==> src/rtl/jts16_snd_cmdfifo_if.sv <==
// Command/reply bus between the main CPU decoder, the sound CPU and the
// S16 sound command FIFO.
//   slave  : the FIFO's view (strobes and data in, status and data out)
//   master : the CPU-side view (the reverse directions)
// Signals:
//   main_wr/main_din        push a command word
//   main_full/main_ovf      FIFO full / sticky dropped-write flag
//   ovf_clr                 clears main_ovf
//   main_dout/main_rdy      reply word and "unread reply" flag
//   main_rd                 main CPU consumed the reply
//   snd_rd/snd_dout/snd_obf pop strobe, head word, FIFO non-empty
//   snd_wr/snd_din          load the reply latch
//   int_ack                 Z80 interrupt acknowledge
//   flush                   synchronous FIFO clear
//   int_n                   sound-CPU interrupt, active low
//   count                   entries held, 0..DEPTH
interface jts16_snd_cmdfifo_if #(
  parameter int DW    = 8,
  parameter int DEPTH = 4
);
  localparam int AW = $clog2(DEPTH);

  logic          main_wr;
  logic [DW-1:0] main_din;
  logic          main_full;
  logic          main_ovf;
  logic          ovf_clr;
  logic [DW-1:0] main_dout;
  logic          main_rdy;
  logic          main_rd;
  logic          snd_rd;
  logic [DW-1:0] snd_dout;
  logic          snd_obf;
  logic          snd_wr;
  logic [DW-1:0] snd_din;
  logic          int_ack;
  logic          flush;
  logic          int_n;
  logic [AW:0]   count;

  modport slave (
    input  main_wr, main_din, ovf_clr, main_rd, snd_rd, snd_wr, snd_din,
           int_ack, flush,
    output main_full, main_ovf, main_dout, main_rdy, snd_dout, snd_obf,
           int_n, count
  );

  modport master (
    output main_wr, main_din, ovf_clr, main_rd, snd_rd, snd_wr, snd_din,
           int_ack, flush,
    input  main_full, main_ovf, main_dout, main_rdy, snd_dout, snd_obf,
           int_n, count
  );
endinterface

==> src/rtl/jts16_snd_cmdfifo.sv <==
// Main-CPU to sound-CPU command mailbox: DEPTH-entry command FIFO, one-entry
// reply latch back to the main CPU, sticky overflow flag and a sound-CPU
// interrupt that is either level (FIFO non-empty) or latched (set on push,
// cleared by int_ack). All outputs are registered.
// Ports:
//   clk    system clock
//   rst_n  asynchronous active-low reset
//   bus    command/reply bus, slave side (see jts16_snd_cmdfifo_if)
module jts16_snd_cmdfifo #(
  parameter int DW       = 8,
  parameter int DEPTH    = 4,
  parameter int IRQ_MODE = 0
) (
  input  logic                  clk,
  input  logic                  rst_n,
  jts16_snd_cmdfifo_if.slave    bus
);
  localparam int AW = $clog2(DEPTH);

  logic [DW-1:0] mem [DEPTH];
  logic [AW-1:0] rp, wp, rp_inc;
  logic [AW:0]   cnt, cnt_nx;
  logic          full, obf, ovf, rdy, int_n;
  logic [DW-1:0] head, head_nx, reply;
  logic          push, pop, ovf_set, int_n_nx;

  always_comb begin
    push    = bus.main_wr && (!full || bus.snd_rd) && !bus.flush;
    pop     = bus.snd_rd && obf && !bus.flush;
    ovf_set = bus.main_wr && full && !bus.snd_rd && !bus.flush;
    rp_inc  = rp + AW'(1);

    cnt_nx = cnt;
    if (bus.flush)
      cnt_nx = '0;
    else if (push && !pop)
      cnt_nx = cnt + (AW+1)'(1);
    else if (pop && !push)
      cnt_nx = cnt - (AW+1)'(1);

    // Head register tracks mem[rp] one cycle ahead: a push into an empty
    // (or emptying) FIFO forwards main_din, a pop exposes the next slot,
    // and popping the last entry leaves the old word in place.
    head_nx = head;
    if (push && (cnt == '0 || (pop && cnt == (AW+1)'(1))))
      head_nx = bus.main_din;
    else if (pop && cnt != (AW+1)'(1))
      head_nx = mem[rp_inc];

    int_n_nx = int_n;
    if (IRQ_MODE == 0)
      int_n_nx = (cnt_nx == '0);
    else if (push)
      int_n_nx = 1'b0;
    else if (bus.int_ack)
      int_n_nx = 1'b1;
  end

  always_ff @(posedge clk or negedge rst_n) begin
    if (!rst_n) begin
      for (int unsigned i = 0; i < DEPTH; i++) mem[i] <= '0;
      rp    <= '0;
      wp    <= '0;
      cnt   <= '0;
      full  <= 1'b0;
      obf   <= 1'b0;
      ovf   <= 1'b0;
      rdy   <= 1'b0;
      int_n <= 1'b1;
      head  <= '0;
      reply <= '0;
    end else begin
      if (push) begin
        mem[wp] <= bus.main_din;
        wp      <= wp + AW'(1);
      end
      if (bus.flush) begin
        rp <= '0;
        wp <= '0;
      end else if (pop) begin
        rp <= rp_inc;
      end
      cnt   <= cnt_nx;
      full  <= (cnt_nx == (AW+1)'(DEPTH));
      obf   <= (cnt_nx != '0);
      head  <= head_nx;
      int_n <= int_n_nx;

      if (ovf_set)
        ovf <= 1'b1;
      else if (bus.ovf_clr)
        ovf <= 1'b0;

      if (bus.snd_wr) begin
        reply <= bus.snd_din;
        rdy   <= 1'b1;
      end else if (bus.main_rd) begin
        rdy <= 1'b0;
      end
    end
  end

  assign bus.count     = cnt;
  assign bus.main_full = full;
  assign bus.main_ovf  = ovf;
  assign bus.main_dout = reply;
  assign bus.main_rdy  = rdy;
  assign bus.snd_dout  = head;
  assign bus.snd_obf   = obf;
  assign bus.int_n     = int_n;
endmodule

==> src/flat_wrapper.sv <==
// flat-port wrapper written by rule: the top's interface ports become plain ports
module jts16_snd_cmdfifo_flat 
#(
  parameter int DW       = 8,
  parameter int DEPTH    = 4,
  parameter int IRQ_MODE = 0
)
  (clk, rst_n, bus_main_wr, bus_main_din, bus_ovf_clr, bus_main_rd, bus_snd_rd, bus_snd_wr, bus_snd_din, bus_int_ack, bus_flush, bus_main_full, bus_main_ovf, bus_main_dout, bus_main_rdy, bus_snd_dout, bus_snd_obf, bus_int_n, bus_count);
  jts16_snd_cmdfifo_if #(.DW(DW), .DEPTH(DEPTH)) bus_i ();
  input  logic clk;
  input  logic rst_n;
  input wire logic [$bits(bus_i.main_wr)-1:0] bus_main_wr;
  input wire logic [$bits(bus_i.main_din)-1:0] bus_main_din;
  input wire logic [$bits(bus_i.ovf_clr)-1:0] bus_ovf_clr;
  input wire logic [$bits(bus_i.main_rd)-1:0] bus_main_rd;
  input wire logic [$bits(bus_i.snd_rd)-1:0] bus_snd_rd;
  input wire logic [$bits(bus_i.snd_wr)-1:0] bus_snd_wr;
  input wire logic [$bits(bus_i.snd_din)-1:0] bus_snd_din;
  input wire logic [$bits(bus_i.int_ack)-1:0] bus_int_ack;
  input wire logic [$bits(bus_i.flush)-1:0] bus_flush;
  output wire logic [$bits(bus_i.main_full)-1:0] bus_main_full;
  output wire logic [$bits(bus_i.main_ovf)-1:0] bus_main_ovf;
  output wire logic [$bits(bus_i.main_dout)-1:0] bus_main_dout;
  output wire logic [$bits(bus_i.main_rdy)-1:0] bus_main_rdy;
  output wire logic [$bits(bus_i.snd_dout)-1:0] bus_snd_dout;
  output wire logic [$bits(bus_i.snd_obf)-1:0] bus_snd_obf;
  output wire logic [$bits(bus_i.int_n)-1:0] bus_int_n;
  output wire logic [$bits(bus_i.count)-1:0] bus_count;
  assign bus_i.main_wr = bus_main_wr;
  assign bus_i.main_din = bus_main_din;
  assign bus_i.ovf_clr = bus_ovf_clr;
  assign bus_i.main_rd = bus_main_rd;
  assign bus_i.snd_rd = bus_snd_rd;
  assign bus_i.snd_wr = bus_snd_wr;
  assign bus_i.snd_din = bus_snd_din;
  assign bus_i.int_ack = bus_int_ack;
  assign bus_i.flush = bus_flush;
  assign bus_main_full = bus_i.main_full;
  assign bus_main_ovf = bus_i.main_ovf;
  assign bus_main_dout = bus_i.main_dout;
  assign bus_main_rdy = bus_i.main_rdy;
  assign bus_snd_dout = bus_i.snd_dout;
  assign bus_snd_obf = bus_i.snd_obf;
  assign bus_int_n = bus_i.int_n;
  assign bus_count = bus_i.count;
  jts16_snd_cmdfifo #(.DW(DW), .DEPTH(DEPTH), .IRQ_MODE(IRQ_MODE)) u_core (.clk(clk), .rst_n(rst_n), .bus(bus_i));
endmodule
==> config.mk <==
export PLATFORM = asap7
export DESIGN_NAME = jts16_snd_cmdfifo_flat
export DESIGN_NICKNAME = d
export VERILOG_FILES = /design/src/rtl/jts16_snd_cmdfifo_if.sv /design/src/rtl/jts16_snd_cmdfifo.sv /design/src/flat_wrapper.sv
export SDC_FILE = /design/constraint.sdc
export NUM_CORES = 1
export LEC_CHECK = 0
export BUFFER_PORTS_ARGS = -buffer_cell BUFx2_ASAP7_75t_R
export CORE_ASPECT_RATIO = 1.75
export CORE_UTILIZATION = 50
export CORNER = WC
export DETAILED_ROUTE_END_ITERATION = 10
export PLACE_DENSITY = 0.72
export SLEW_MARGIN = 20
export SYNTH_ARGS = -nofsm -noshare
export SYNTH_HDL_FRONTEND = slang
export SYNTH_SLANG_ARGS = --single-unit
export TNS_END_PERCENT = 10
==> constraint.sdc <==
# times in ps, capacitances in fF
create_clock -name clk -period 490 [get_ports clk]
set_input_delay 73.5 -clock clk [delete_from_list [all_inputs] [get_ports clk]]
set_output_delay 73.5 -clock clk [all_outputs]
set_load 10 [all_outputs]
# Yosys cells after proc, flatten, opt, wreduce, memory -nomap -nowiden
# Cells that the tools add are included.
# word_totals
inputBits,25
reg_bits,60
out_inout_bits,24
# classes
n_bitwise,2
magnitude_cmp,3
n_reduce_logical,28
muxes,19
eq_ne,3
add_sub_neg,4
# ops
operator,count
8-bit two-way mux,5
32-bit bitwise mux,1
8-bit binary-select mux with 2-bit select,1
8-bit demux with 2-bit select,1
1-bit logical AND,13
2-bit nonzero test,5
3-bit two-way mux,3
2-bit two-way mux,4
"3-bit greater-or-equal comparator, second input constant",2
3-bit zero test,2
2-bit inverter with 3-bit output,2
1-bit zero test,5
"2-bit by 1-bit adder with 2-bit output, second input constant",2
1-bit two-way mux,4
"3-bit by 1-bit adder with 3-bit output, second input constant",1
"3-bit by 1-bit == test with 1-bit output, second input constant",1
"3-bit == test, second input constant",1
"3-bit by 1-bit < comparator with 1-bit output, second input constant",1
"3-bit by 1-bit inequality test with 1-bit output, second input constant",1
3-bit nonzero test,1
"3-bit by 1-bit subtractor with 3-bit output, second input constant",1
1-bit logical OR,2

# Logic depth before layout (Yosys ltp)
# Gate-level depths: netlist (run 1).
# depth
word_depth,10
depth_mapped,7
depth_no_buf,5

# Worst setup path after synthesis (run 1)
# Ideal clock, no wire load.
# synth_path
kind,register -> register
start,reg u_core.cnt[0] (netlist: u_core.bus.count[0])
end,reg u_core.full (netlist: u_core.bus.main_full)
arrival_time_ps,377.0
setup_slack_ps,80.6
setup_time_ps,32.4
n_path_buf,1
path_stages_with_launch,6
path_cell_list,DFFASRHQNx1 INVx2 AND4x1 OA21x2 OA211x2 BUFx6f
# synth_between
elab_chain_len,5
word_cells_on_any_way,6
classes_between,add/sub: 2; eq/ne: 1; mux: 3
# synth_lines
item,line_no,rtl
"start, declared",jts16_snd_cmdfifo.sv:22,"logic [AW:0] cnt, cnt_nx;"
"start signal, assigned",jts16_snd_cmdfifo.sv:83,cnt <= cnt_nx;
3-bit by 1-bit subtractor with 3-bit output,jts16_snd_cmdfifo.sv:39,cnt_nx = cnt - (AW+1)'(1);
3-bit two-way mux,jts16_snd_cmdfifo.sv:38,else if (pop && !push)
3-bit two-way mux (*),jts16_snd_cmdfifo.sv:36,else if (push && !pop)
3-bit two-way mux (*),jts16_snd_cmdfifo.sv:34,if (bus.flush)
3-bit == test (*),jts16_snd_cmdfifo.sv:84,full <= (cnt_nx == (AW+1)'(DEPTH));
"end signal, assigned",jts16_snd_cmdfifo.sv:84,
"end, declared",jts16_snd_cmdfifo.sv:23,"logic full, obf, ovf, rdy, int_n;"
# Every way passes the cells marked *; elsewhere a longest branch is shown, timed or not.
# A chain may end at the register's enable or synchronous reset.

# Worst setup path after layout (run 1)
# layout_path
start,reg u_core.cnt[1] (netlist: u_core.bus.count[1])
end,reg u_core.head[3] (netlist: u_core.bus.snd_dout[3])
# layout_between
elab_chain_len,5
word_cells_on_any_way,9
classes_between,eq/ne: 2; mux: 1; reduce/logical: 6
# layout_lines
item,line_no,rtl
3-bit by 1-bit == test with 1-bit output,jts16_snd_cmdfifo.sv:45,if (push && (cnt == '0 || (pop && cnt == (AW+1)'(1))))
1-bit logical AND,jts16_snd_cmdfifo.sv:45,
1-bit logical OR,jts16_snd_cmdfifo.sv:45,
1-bit logical AND,jts16_snd_cmdfifo.sv:45,
8-bit two-way mux / 2-bit nonzero test (equally long branches),n/a,
"end signal, assigned",jts16_snd_cmdfifo.sv:86,head <= head_nx;
"end, declared",jts16_snd_cmdfifo.sv:24,"logic [DW-1:0] head, head_nx, reply;"
# Parallel ways exist; a longest one is shown, timed or not.

==> results.json, run 1 <==
{
  "cts_num_sinks": 60,
  "drtAntennaViolNets": 0,
  "hold_violations": 0,
  "synthDominantCellAreaShare_pct": 49.5,
  "reg2reg_slack_ps": 67,
  "end_kind": "flop",
  "worst-r2r-cell-count": 5,
  "grt_first_pass_wirelength_um": 1440,
  "hp-class": "in2reg",
  "crit_family": "simple AND/OR/NAND/NOR gates",
  "drive_above_1_share_pct": 35.3,
  "cp_cell_sequence": "AND2x2 -> AND2x2 -> NOR2x1 -> OA211x2 -> AO21x2",
  "routabilityCongestion": 0.557,
  "p_leak_nw": 488,
  "dr_wl_m3_um": 496,
  "period_needed_ps": 423,
  "avgSynthCellArea_sq_um": 0.146,
  "die_y_um": 14.7,
  "seq_area_frac_synth_pct": 49.5,
  "grt_pass1_vias": 3064,
  "vias": 3204,
  "ys_top_cells_by_count": "60 x DFFASRHQNx1, 44 x INVx1, 34 x NAND2x1",
  "crit_type": "reg2reg",
  "status": "complete, no violations",
  "synth_area_sq_um": 45.9,
  "io_pins": 49,
  "first_iter_violations": 61,
  "place.port_buffers": 47,
  "max_freq_ghz": 2.37,
  "cts-root-buf": "BUFx4",
  "drc": 0,
  "synth.most_common_cell": "DFFASRHQNx1",
  "cp-start-kind": "flop",
  "ys_types": 33,
  "wirelength_m2_um": 315,
  "use_m4_pct": 2.30,
  "powerDensity_nw_per_um2": 7600,
  "dieArea_sq_um": 136,
  "via_per_inst": 6.14,
  "skew_ps": 5.53,
  "cpMostUsedCell": "AND2x2",
  "slew-limit-headroom_pct": 33.7,
  "setup_viol": 0,
  "worst_pin_slew_ps": 212,
  "initial_core_util_pct": 51.5,
  "grt_use_total_pct": 8.39,
  "rsz0062_at_grt": "false",
  "crit_required_ps": 551,
  "peakVddDrop_mv": 2.03,
  "setup_tns_ps": 0,
  "holdPathEnd": "u_core.bus.count[1]",
  "hp-start": "bus_flush",
  "wl_per_cell_um": 1.73,
  "slowest_stage": "DFFASRHQNx1",
  "slowest_delay_ps": 139,
  "synth_area_leaders": "DFFASRHQNx1 50%, NAND2x1 6.5%, OA211x2 6.4%, AO21x1 5.0%, OA21x2 4.2%",
  "wirelength_um": 903,
  "top_usage_layer": "M3",
  "n_antenna_cell": 0,
  "use_m2_pct": 16.0,
  "worst-path-buf-inv": 0,
  "ys_seq_elements": 60,
  "r2r-end": "u_core.bus.snd_dout[3]",
  "pre_cts_ws_ps": 60.9,
  "clkTransAtPathRegs_ps": 33,
  "netlist_instances": 314,
  "ys_warn_count": 1,
  "use_m3_pct": 19.1,
  "overflow": 0,
  "numCtsBuffers": 9,
  "fp-row-count": 46,
  "die_w_um": 9.24,
  "finalCritPeriodShare_pct": 86.3,
  "drt_pass1_iterations": 4,
  "synth_top_area_cell": "DFFASRHQNx1",
  "cts_setup_buffers": 0,
  "finalNetCount": 450,
  "synth_ff_type": "DFFASRHQNx1",
  "core_sq_um": 89.2,
  "drv_cap": 0,
  "syn_to_final_growth_pct": 19.4,
  "finalMaxSlewViolations": 0,
  "clk-insertion-delay-late_ps": 89,
  "worst_slack_ps": 67.2,
  "cp_max_fo": 9,
  "dpl.hpwl_um": 665,
  "m4_length_um": 56,
  "hold_depth": 2,
  "tritoncts": "done",
  "r2r_start": "u_core.bus.count[1]",
  "worstPathArrival_ps": 484,
  "grt_max_degree": 45,
  "clockBufferDepth": 2,
  "async_flop_share_pct": 100,
  "h-tree-depth": 3
}
==> report_power, final <==
group | internal (mW) | switching [mW] | leakage (nW)
logic | 0.0745 | 0.0958 | 317
clock network | 0.0416 | 0.0431 | 28.8
registers | 0.142 | 0.0194 | 142
==> flip-flops by register name, indices dropped and copies added (netlist names) <==
| register | flops |
|---|---|
| u_core.mem | 32 |
| u_core.bus.main_dout | 8 |
| u_core.bus.snd_dout | 8 |
| u_core.bus.count | 3 |
| u_core.rp | 2 |
| u_core.wp | 2 |
| u_core.bus.int_n | 1 |
| u_core.bus.main_full | 1 |
| u_core.bus.main_ovf | 1 |
| u_core.bus.main_rdy | 1 |
| u_core.bus.snd_obf | 1 |
==> metal layers <==
metal  vias up  share of wire (%)
M1        1216                  -
M2        1798                 35
M3         158                 55
M4          32                6.2
M5           0                3.8
M6           0                  0
M7           -                  0
==> final cells by class <==
class                           count  area, sq um
Timing Repair Buffer               58         4.29
Multi-Input combinational cell    187         18.6
Inverter                           49         2.22
Sequential cell                    60         22.7
Fill cell                         513         34.4
Clock inverter                      5        0.408
Tie cell                           60         2.62
Clock buffer                       11         1.30
Tap cell                           92         2.68
==> kinds of logic after synthesis <==
group	share of synthesized area (%)
other	0.0953
xor gates and xnor gates	1.43
and+or+nand+nor	19.4
buffers and inverters	9.94
AOI/OAI and AO/OA	19.6
DFF	49.5
==> layout by cell type (no fill, tap or decap), types with 2 or more instances in the layout <==
cell	instances
NOR2x1	10
OAI21x1	2
AO21x2	9
OA21x2	19
AND4x1	12
OR4x1	9
OR3x1	6
OA211x2	25
XNOR2x2	2
AO21x1	26
AND2x2	14
AND3x1	7
BUFx2	54
DFFASRHQNx1	60
TIEHIx1	60
INVx1	44
AOI21x1	2
INVx2	5
INVx3	3
BUFx4	9
BUFx3	4
NAND2x1	34
==> metrics by stage <==
step / std cells / util, % / power, mW / hold WS [ps] / area (sq um)
2_1_floorplan: 373 / - / 0.306 / 30.7 / 48.5
3_3_place_gp: 505 / 59.5 / 0.332 / 83.1 / 53.0
3_5_place_dp: 505 / 59.5 / 0.334 / 88.4 / 53.0
4_1_cts: 522 / 61.5 / 0.418 / 7.43 / 54.8
5_1_grt: 522 / 61.5 / 0.430 / 4.44 / 54.8
6_report: 522 / 61.5 / 0.417 / 9.30 / 54.8
==> what timing repair did <==
item	4_1_cts	5_1_grt
hold endpoints to repair	1	0
resized for setup	0	0
hold buffers	1	0
==> worst reg2reg max path: stages, from the launching register on <==
cell,delay [ps]
DFFASRHQNx1,139
AND2x2,62
AND2x2,50
NOR2x1,58
OA211x2,60
AO21x2,25
==> worst max-delay path by stage <==
stage                                   start                      to  slack [ps]  cells after the start
after detailed placement           bus_snd_rd    u_core.bus.main_full          61                      6
after global placement             bus_snd_rd    u_core.bus.main_full          65                      6
final                     u_core.bus.count[1]  u_core.bus.snd_dout[3]          67                      5
after global routing      u_core.bus.count[1]  u_core.bus.snd_dout[6]          58                      5
after CTS                        u_core.rp[1]  u_core.bus.snd_dout[7]          72                      6
after floorplan           u_core.bus.count[0]    u_core.bus.main_full          81                      5
No activity file was read; power rests on OpenSTA's default activity.
==> run 2: changes to the inputs <==
--- a/config.mk
+++ b/config.mk
@@ -5,12 +5,12 @@
 export SDC_FILE = /design/constraint.sdc
 export NUM_CORES = 1
 export LEC_CHECK = 0
-export BUFFER_PORTS_ARGS = -buffer_cell BUFx2_ASAP7_75t_R
 export CORE_ASPECT_RATIO = 1.75
 export CORE_UTILIZATION = 50
 export CORNER = WC
 export DETAILED_ROUTE_END_ITERATION = 10
-export PLACE_DENSITY = 0.72
+export DONT_BUFFER_PORTS = 1
+export PLACE_DENSITY = 0.68
 export SLEW_MARGIN = 20
 export SYNTH_ARGS = -nofsm -noshare
 export SYNTH_HDL_FRONTEND = slang
==> results.json, run 2 (synthesis gave the netlist of run 1 again) <==
{
  "status": "complete, no violations",
  "placed_area_sq_um": 50.0,
  "vias": 3175,
  "fillers": 521,
  "overflow": 0,
  "drt_pass1_iterations": 3,
  "drc": 0,
  "period_needed_ps": 431,
  "grt_first_pass_wirelength_um": 1490,
  "grt_use_total_pct": 8.85,
  "regMostFlops": "u_core.mem",
  "via_per_inst": 6.40,
  "crit_required_ps": 550,
  "cts-root-buf": "BUFx4",
  "worst_slack_ps": 58.9,
  "grt_max_degree": 61,
  "first_iter_violations": 40,
  "m4_length_um": 78,
  "dieArea_sq_um": 136,
  "slew-limit-headroom_pct": 33.2,
  "io_pins": 49,
  "place.port_buffers": 0,
  "p_leak_nw": 467,
  "die_w_um": 9.24,
  "seq_power_share_pct": 38.6,
  "final_area_sq_um": 53.2,
  "power_switching_uw": 153,
  "swShare_pct": 36.8,
  "grt_pass1_vias": 3021,
  "clkPwrFrac_pct": 22.4,
  "cts_num_sinks": 60,
  "comb_power_share_pct": 39.0,
  "routabilityCongestion": 0.577,
  "crit_family": "simple AND/OR/NAND/NOR gates",
  "fp-row-count": 46,
  "hold_violations": 0,
  "slowest_stage": "DFFASRHQNx1",
  "pre_cts_ws_ps": 63.3,
  "wirelength_m2_um": 312,
  "tritoncts": "done",
  "powerDensity_nw_per_um2": 7840,
  "n_antenna_cell": 0,
  "wirelength_um": 947,
  "worst_pin_slew_ps": 214,
  "drtAntennaViolNets": 0,
  "numCtsBuffers": 9,
  "drv_cap": 0,
  "finalNetCount": 424,
  "wl_per_cell_um": 1.91,
  "cp_max_fo": 16,
  "cp_cell_sequence": "NOR2x1 -> OR3x2 -> BUFx2 -> OR3x1 -> BUFx3 -> NAND2x1 -> OA21x2",
  "slowest_delay_ps": 100,
  "die_y_um": 14.7,
  "dpl.hpwl_um": 641,
  "max_freq_ghz": 2.32,
  "end_kind": "flop",
  "hp-class": "in2reg",
  "worstPathArrival_ps": 491,
  "crit_type": "reg2reg",
  "worst-path-buf-inv": 2,
  "dr_wl_m3_um": 515,
  "setup_viol": 0,
  "initial_core_util_pct": 51.5,
  "largest_reg_flops": 32,
  "setup_tns_ps": 0,
  "finalMaxSlewViolations": 0,
  "internal_power_uw": 263,
  "h-tree-depth": 3,
  "skew_ps": 5.01,
  "core_sq_um": 89.2,
  "drive_above_1_share_pct": 31.2,
  "rsz0062_at_grt": "false",
  "clkTransAtPathRegs_ps": 31,
  "worst-r2r-cell-count": 7,
  "cp-start-kind": "flop",
  "clockBufferDepth": 2,
  "final_cell_mix": "60 x DFFASRHQNx1, 60 x TIEHIx1, 44 x INVx1, 34 x NAND2x1, 31 x BUFx2",
  "hold_slack_ps": 6.11,
  "finalCritPeriodShare_pct": 88.0,
  "hold_depth": 2,
  "syn_to_final_growth_pct": 15.8,
  "crit_cells": 7,
  "clk-insertion-delay-late_ps": 88,
  "peakVddDrop_mv": 1.64
}
## run 2: cell count changes in the layout (fill, tap and decap cells not counted), sizes merged
cell  previous run  this run
INV             54        51
BUF             69        46
## run 2: final timing paths
check | to | slack (ps) | from
min in group asynchronous | u_core.mem[31] | 11 | rst_n
worst max-delay path | u_core.mem[9] | 59 | u_core.bus.main_full
worst min register to register | u_core.mem[4] | 104 | u_core.mem[4]
worst min-delay path | u_core.mem[1] | 6 | bus_main_din[1]
max in group asynchronous | u_core.bus.int_n | 416 | rst_n
worst max register to register | u_core.mem[9] | 59 | u_core.bus.main_full
## run 2: metrics by stage
step	total power [mW]	utilization, %	std cells
6_report	0.417	59.6	496
5_1_grt	0.430	59.6	496
4_1_cts	0.417	59.5	495
3_5_place_dp	0.320	56.1	464
3_3_place_gp	0.318	56.1	464
2_1_floorplan	0.306	-	373
## run 2: power groups by stage
stage	registers (mW)	logic, mW	clock network, mW
2_1_floorplan	0.161	0.145	0
3_3_place_gp	0.163	0.155	0
3_5_place_dp	0.163	0.156	0
4_1_cts	0.161	0.162	0.0942
5_1_grt	0.163	0.169	0.0977
6_report	0.161	0.163	0.0934
## run 2: per-layer routing
metal	GRT usage (%)	vias up	part of all wire, %
M7	0	-	0
M6	0	0	0
M5	3.34	0	4.3
M4	2.84	35	8.2
M3	19.8	184	54
M2	16.9	1792	33
M1	-	1164	-
## run 2: layout make-up
class                      count  area (sq um)  area share (%)
clock buffer                  14          1.75            3.29
sequential                    60          22.7            42.8
inverter                      49          2.22            4.17
clock inverter                 2         0.160           0.302
multi-input combinational    187          18.6            34.9
tap                           92          2.68            5.04
tie                           60          2.62            4.93
timing repair buffer          32          2.45            4.61
## run 2: what timing repair did
| action | in CTS | in global routing |
|---|---|---|
| hold buffers | 15 | 1 |
| hold endpoints to repair | 97 | 1 |
| setup buffers | 0 | 0 |
## run 2: worst reg2reg max path: stages (launching register included)
cell	delay, ps
DFFASRHQNx1	100
NOR2x1	32
OR3x2	59
BUFx2	44
OR3x1	49
BUFx3	54
NAND2x1	31
OA21x2	35
==> run 3: changes to the inputs <==
--- a/config.mk
+++ b/config.mk
@@ -6,11 +6,11 @@
 export NUM_CORES = 1
 export LEC_CHECK = 0
 export CORE_ASPECT_RATIO = 1.75
-export CORE_UTILIZATION = 50
+export CORE_UTILIZATION = 57
 export CORNER = WC
 export DETAILED_ROUTE_END_ITERATION = 10
 export DONT_BUFFER_PORTS = 1
-export PLACE_DENSITY = 0.68
+export PLACE_DENSITY = 0.75
 export SLEW_MARGIN = 20
 export SYNTH_ARGS = -nofsm -noshare
 export SYNTH_HDL_FRONTEND = slang
==> results.json, run 3 (synthesis gave the netlist of run 1 again) <==
{
  "status": "complete, no violations",
  "via_per_inst": 6.39,
  "slowest_stage": "OR3x1",
  "drc": 0,
  "hp-class": "in2reg",
  "use_m4_pct": 3.18,
  "n_antenna_cell": 0,
  "fp-row-count": 43,
  "crit_required_ps": 549,
  "finalCritPeriodShare_pct": 89.9,
  "max_freq_ghz": 2.27,
  "slowest_delay_ps": 121,
  "initial_core_util_pct": 58.6,
  "vias": 3145,
  "p_leak_nw": 471,
  "wl_per_cell_um": 1.86,
  "h-tree-depth": 3,
  "cts-root-buf": "BUFx4",
  "grt_first_pass_wirelength_um": 1420,
  "clkTransAtPathRegs_ps": 29,
  "die_w_um": 8.78,
  "multiInputGateArea_sq_um": 18.6,
  "syn_to_final_growth_pct": 15.8,
  "core_sq_um": 78.4,
  "wirelength_m2_um": 277,
  "largest_reg_flops": 32,
  "dieArea_sq_um": 122,
  "top_usage_layer": "M3",
  "io_pins": 49,
  "setup_viol": 0,
  "skew_ps": 4.88,
  "worstPathArrival_ps": 500,
  "drv_cap": 0,
  "first_iter_violations": 98,
  "dpl.hpwl_um": 615,
  "setup_tns_ps": 0,
  "finalMaxSlewViolations": 0,
  "slew-limit-headroom_pct": 33.3,
  "final_core_util_pct": 67.9,
  "rsz0062_at_grt": "false",
  "use_m2_pct": 18.5,
  "cp_cell_sequence": "NOR2x1 -> OR3x2 -> OR3x1 -> NAND2x1 -> OA21x2",
  "drtAntennaViolNets": 0,
  "clk-insertion-delay-late_ps": 88,
  "wirelength_um": 915,
  "crit_type": "reg2reg",
  "dr_wl_m3_um": 486,
  "end_kind": "flop",
  "grt_max_degree": 61,
  "use_m3_pct": 20.8,
  "powerDensity_nw_per_um2": 7810,
  "die_y_um": 13.9,
  "final_cell_mix": "60 x DFFASRHQNx1, 60 x TIEHIx1, 44 x INVx1, 34 x NAND2x1, 34 x BUFx2",
  "clockBufferDepth": 2,
  "m4_length_um": 123,
  "cp-start-kind": "flop",
  "tritoncts": "done",
  "period_needed_ps": 440,
  "grt_pass1_vias": 2985,
  "cts_num_sinks": 60,
  "hold_violations": 0,
  "drt_pass1_iterations": 4,
  "regMostFlops": "u_core.mem",
  "grt_use_total_pct": 9.52,
  "numCtsBuffers": 9,
  "regArea_sq_um": 22.7,
  "fillers": 435,
  "finalNetCount": 426,
  "drive_above_1_share_pct": 31.5,
  "place.port_buffers": 0,
  "peakVddDrop_mv": 2.48,
  "cp_max_fo": 15,
  "routabilityCongestion": 0.557,
  "worst_pin_slew_ps": 213,
  "overflow": 0
}
==> run 3: cell count changes in the layout (fill, tap and decap cells not counted) <==
cell / delta
BUFx10: -1
INVx3: -1
BUFx8: +1
BUFx6f: +1
BUFx2: +3
INVx4: -1
==> run 3: final cells by class <==
| type | instances | share of cell area, % |
|---|---|---|
| sequential | 60 | 42.8 |
| multi-input combinational | 187 | 34.9 |
| timing repair buffer | 34 | 5.02 |
| tie | 60 | 4.93 |
| tap | 86 | 4.71 |
| inverter | 49 | 4.17 |
| clock buffer | 16 | 3.51 |
==> run 3: final timing paths <==
kind	cells past startpoint	startpoint	slack (ps)	endpoint
max	5	u_core.bus.main_full	50	u_core.mem[18]
min	2	bus_flush	4	u_core.bus.snd_obf
max reg2reg	5	u_core.bus.main_full	50	u_core.mem[18]
min reg2reg	2	u_core.mem[0]	103	u_core.mem[0]
max in group asynchronous	2	rst_n	387	u_core.bus.int_n
min in group asynchronous	2	rst_n	18	u_core.mem[16]
==> run 3: power breakdown <==
group / internal (mW) / switching (mW)
clock network: 0.0530 / 0.0378
logic: 0.0693 / 0.0935
registers: 0.142 / 0.0196
total: 0.264 / 0.151
==> run 3: metal layers <==
metal  up-vias  part of all wire (%)
M5           0                   3.1
M4          27                    13
M3         243                    53
M1        1168                     -
M2        1707                    30
M6           0                     0
M7           -                     0
==> run 3: metrics by stage <==
| step | area [sq um] | instances | setup slack, ps | hold WS (ps) | total power [mW] |
|---|---|---|---|---|---|
| 3_3_place_gp | 49.9 | 458 | 62.0 | 45.4 | 0.319 |
| 5_1_grt | 53.2 | 492 | 34.5 | 0.900 | 0.428 |
| 2_1_floorplan | 48.5 | 373 | 80.6 | 30.7 | 0.306 |
| 3_5_place_dp | 49.9 | 458 | 54.7 | 47.4 | 0.321 |
| 4_1_cts | 53.0 | 490 | 50.7 | 0.803 | 0.416 |
| 6_report | 53.2 | 492 | 49.5 | 4.21 | 0.416 |
==> run 3: worst max-delay path: cells and delay by family (launching register included) <==
kind            cells  cell delay [ps]
simple gates        4              271
flops               1              101
compound gates      1               39
==> run 3: timing repair <==
item,4_1_cts,5_1_grt
setup buffers,0,0
endpoints found under the hold margin,96,2
hold buffers,16,2
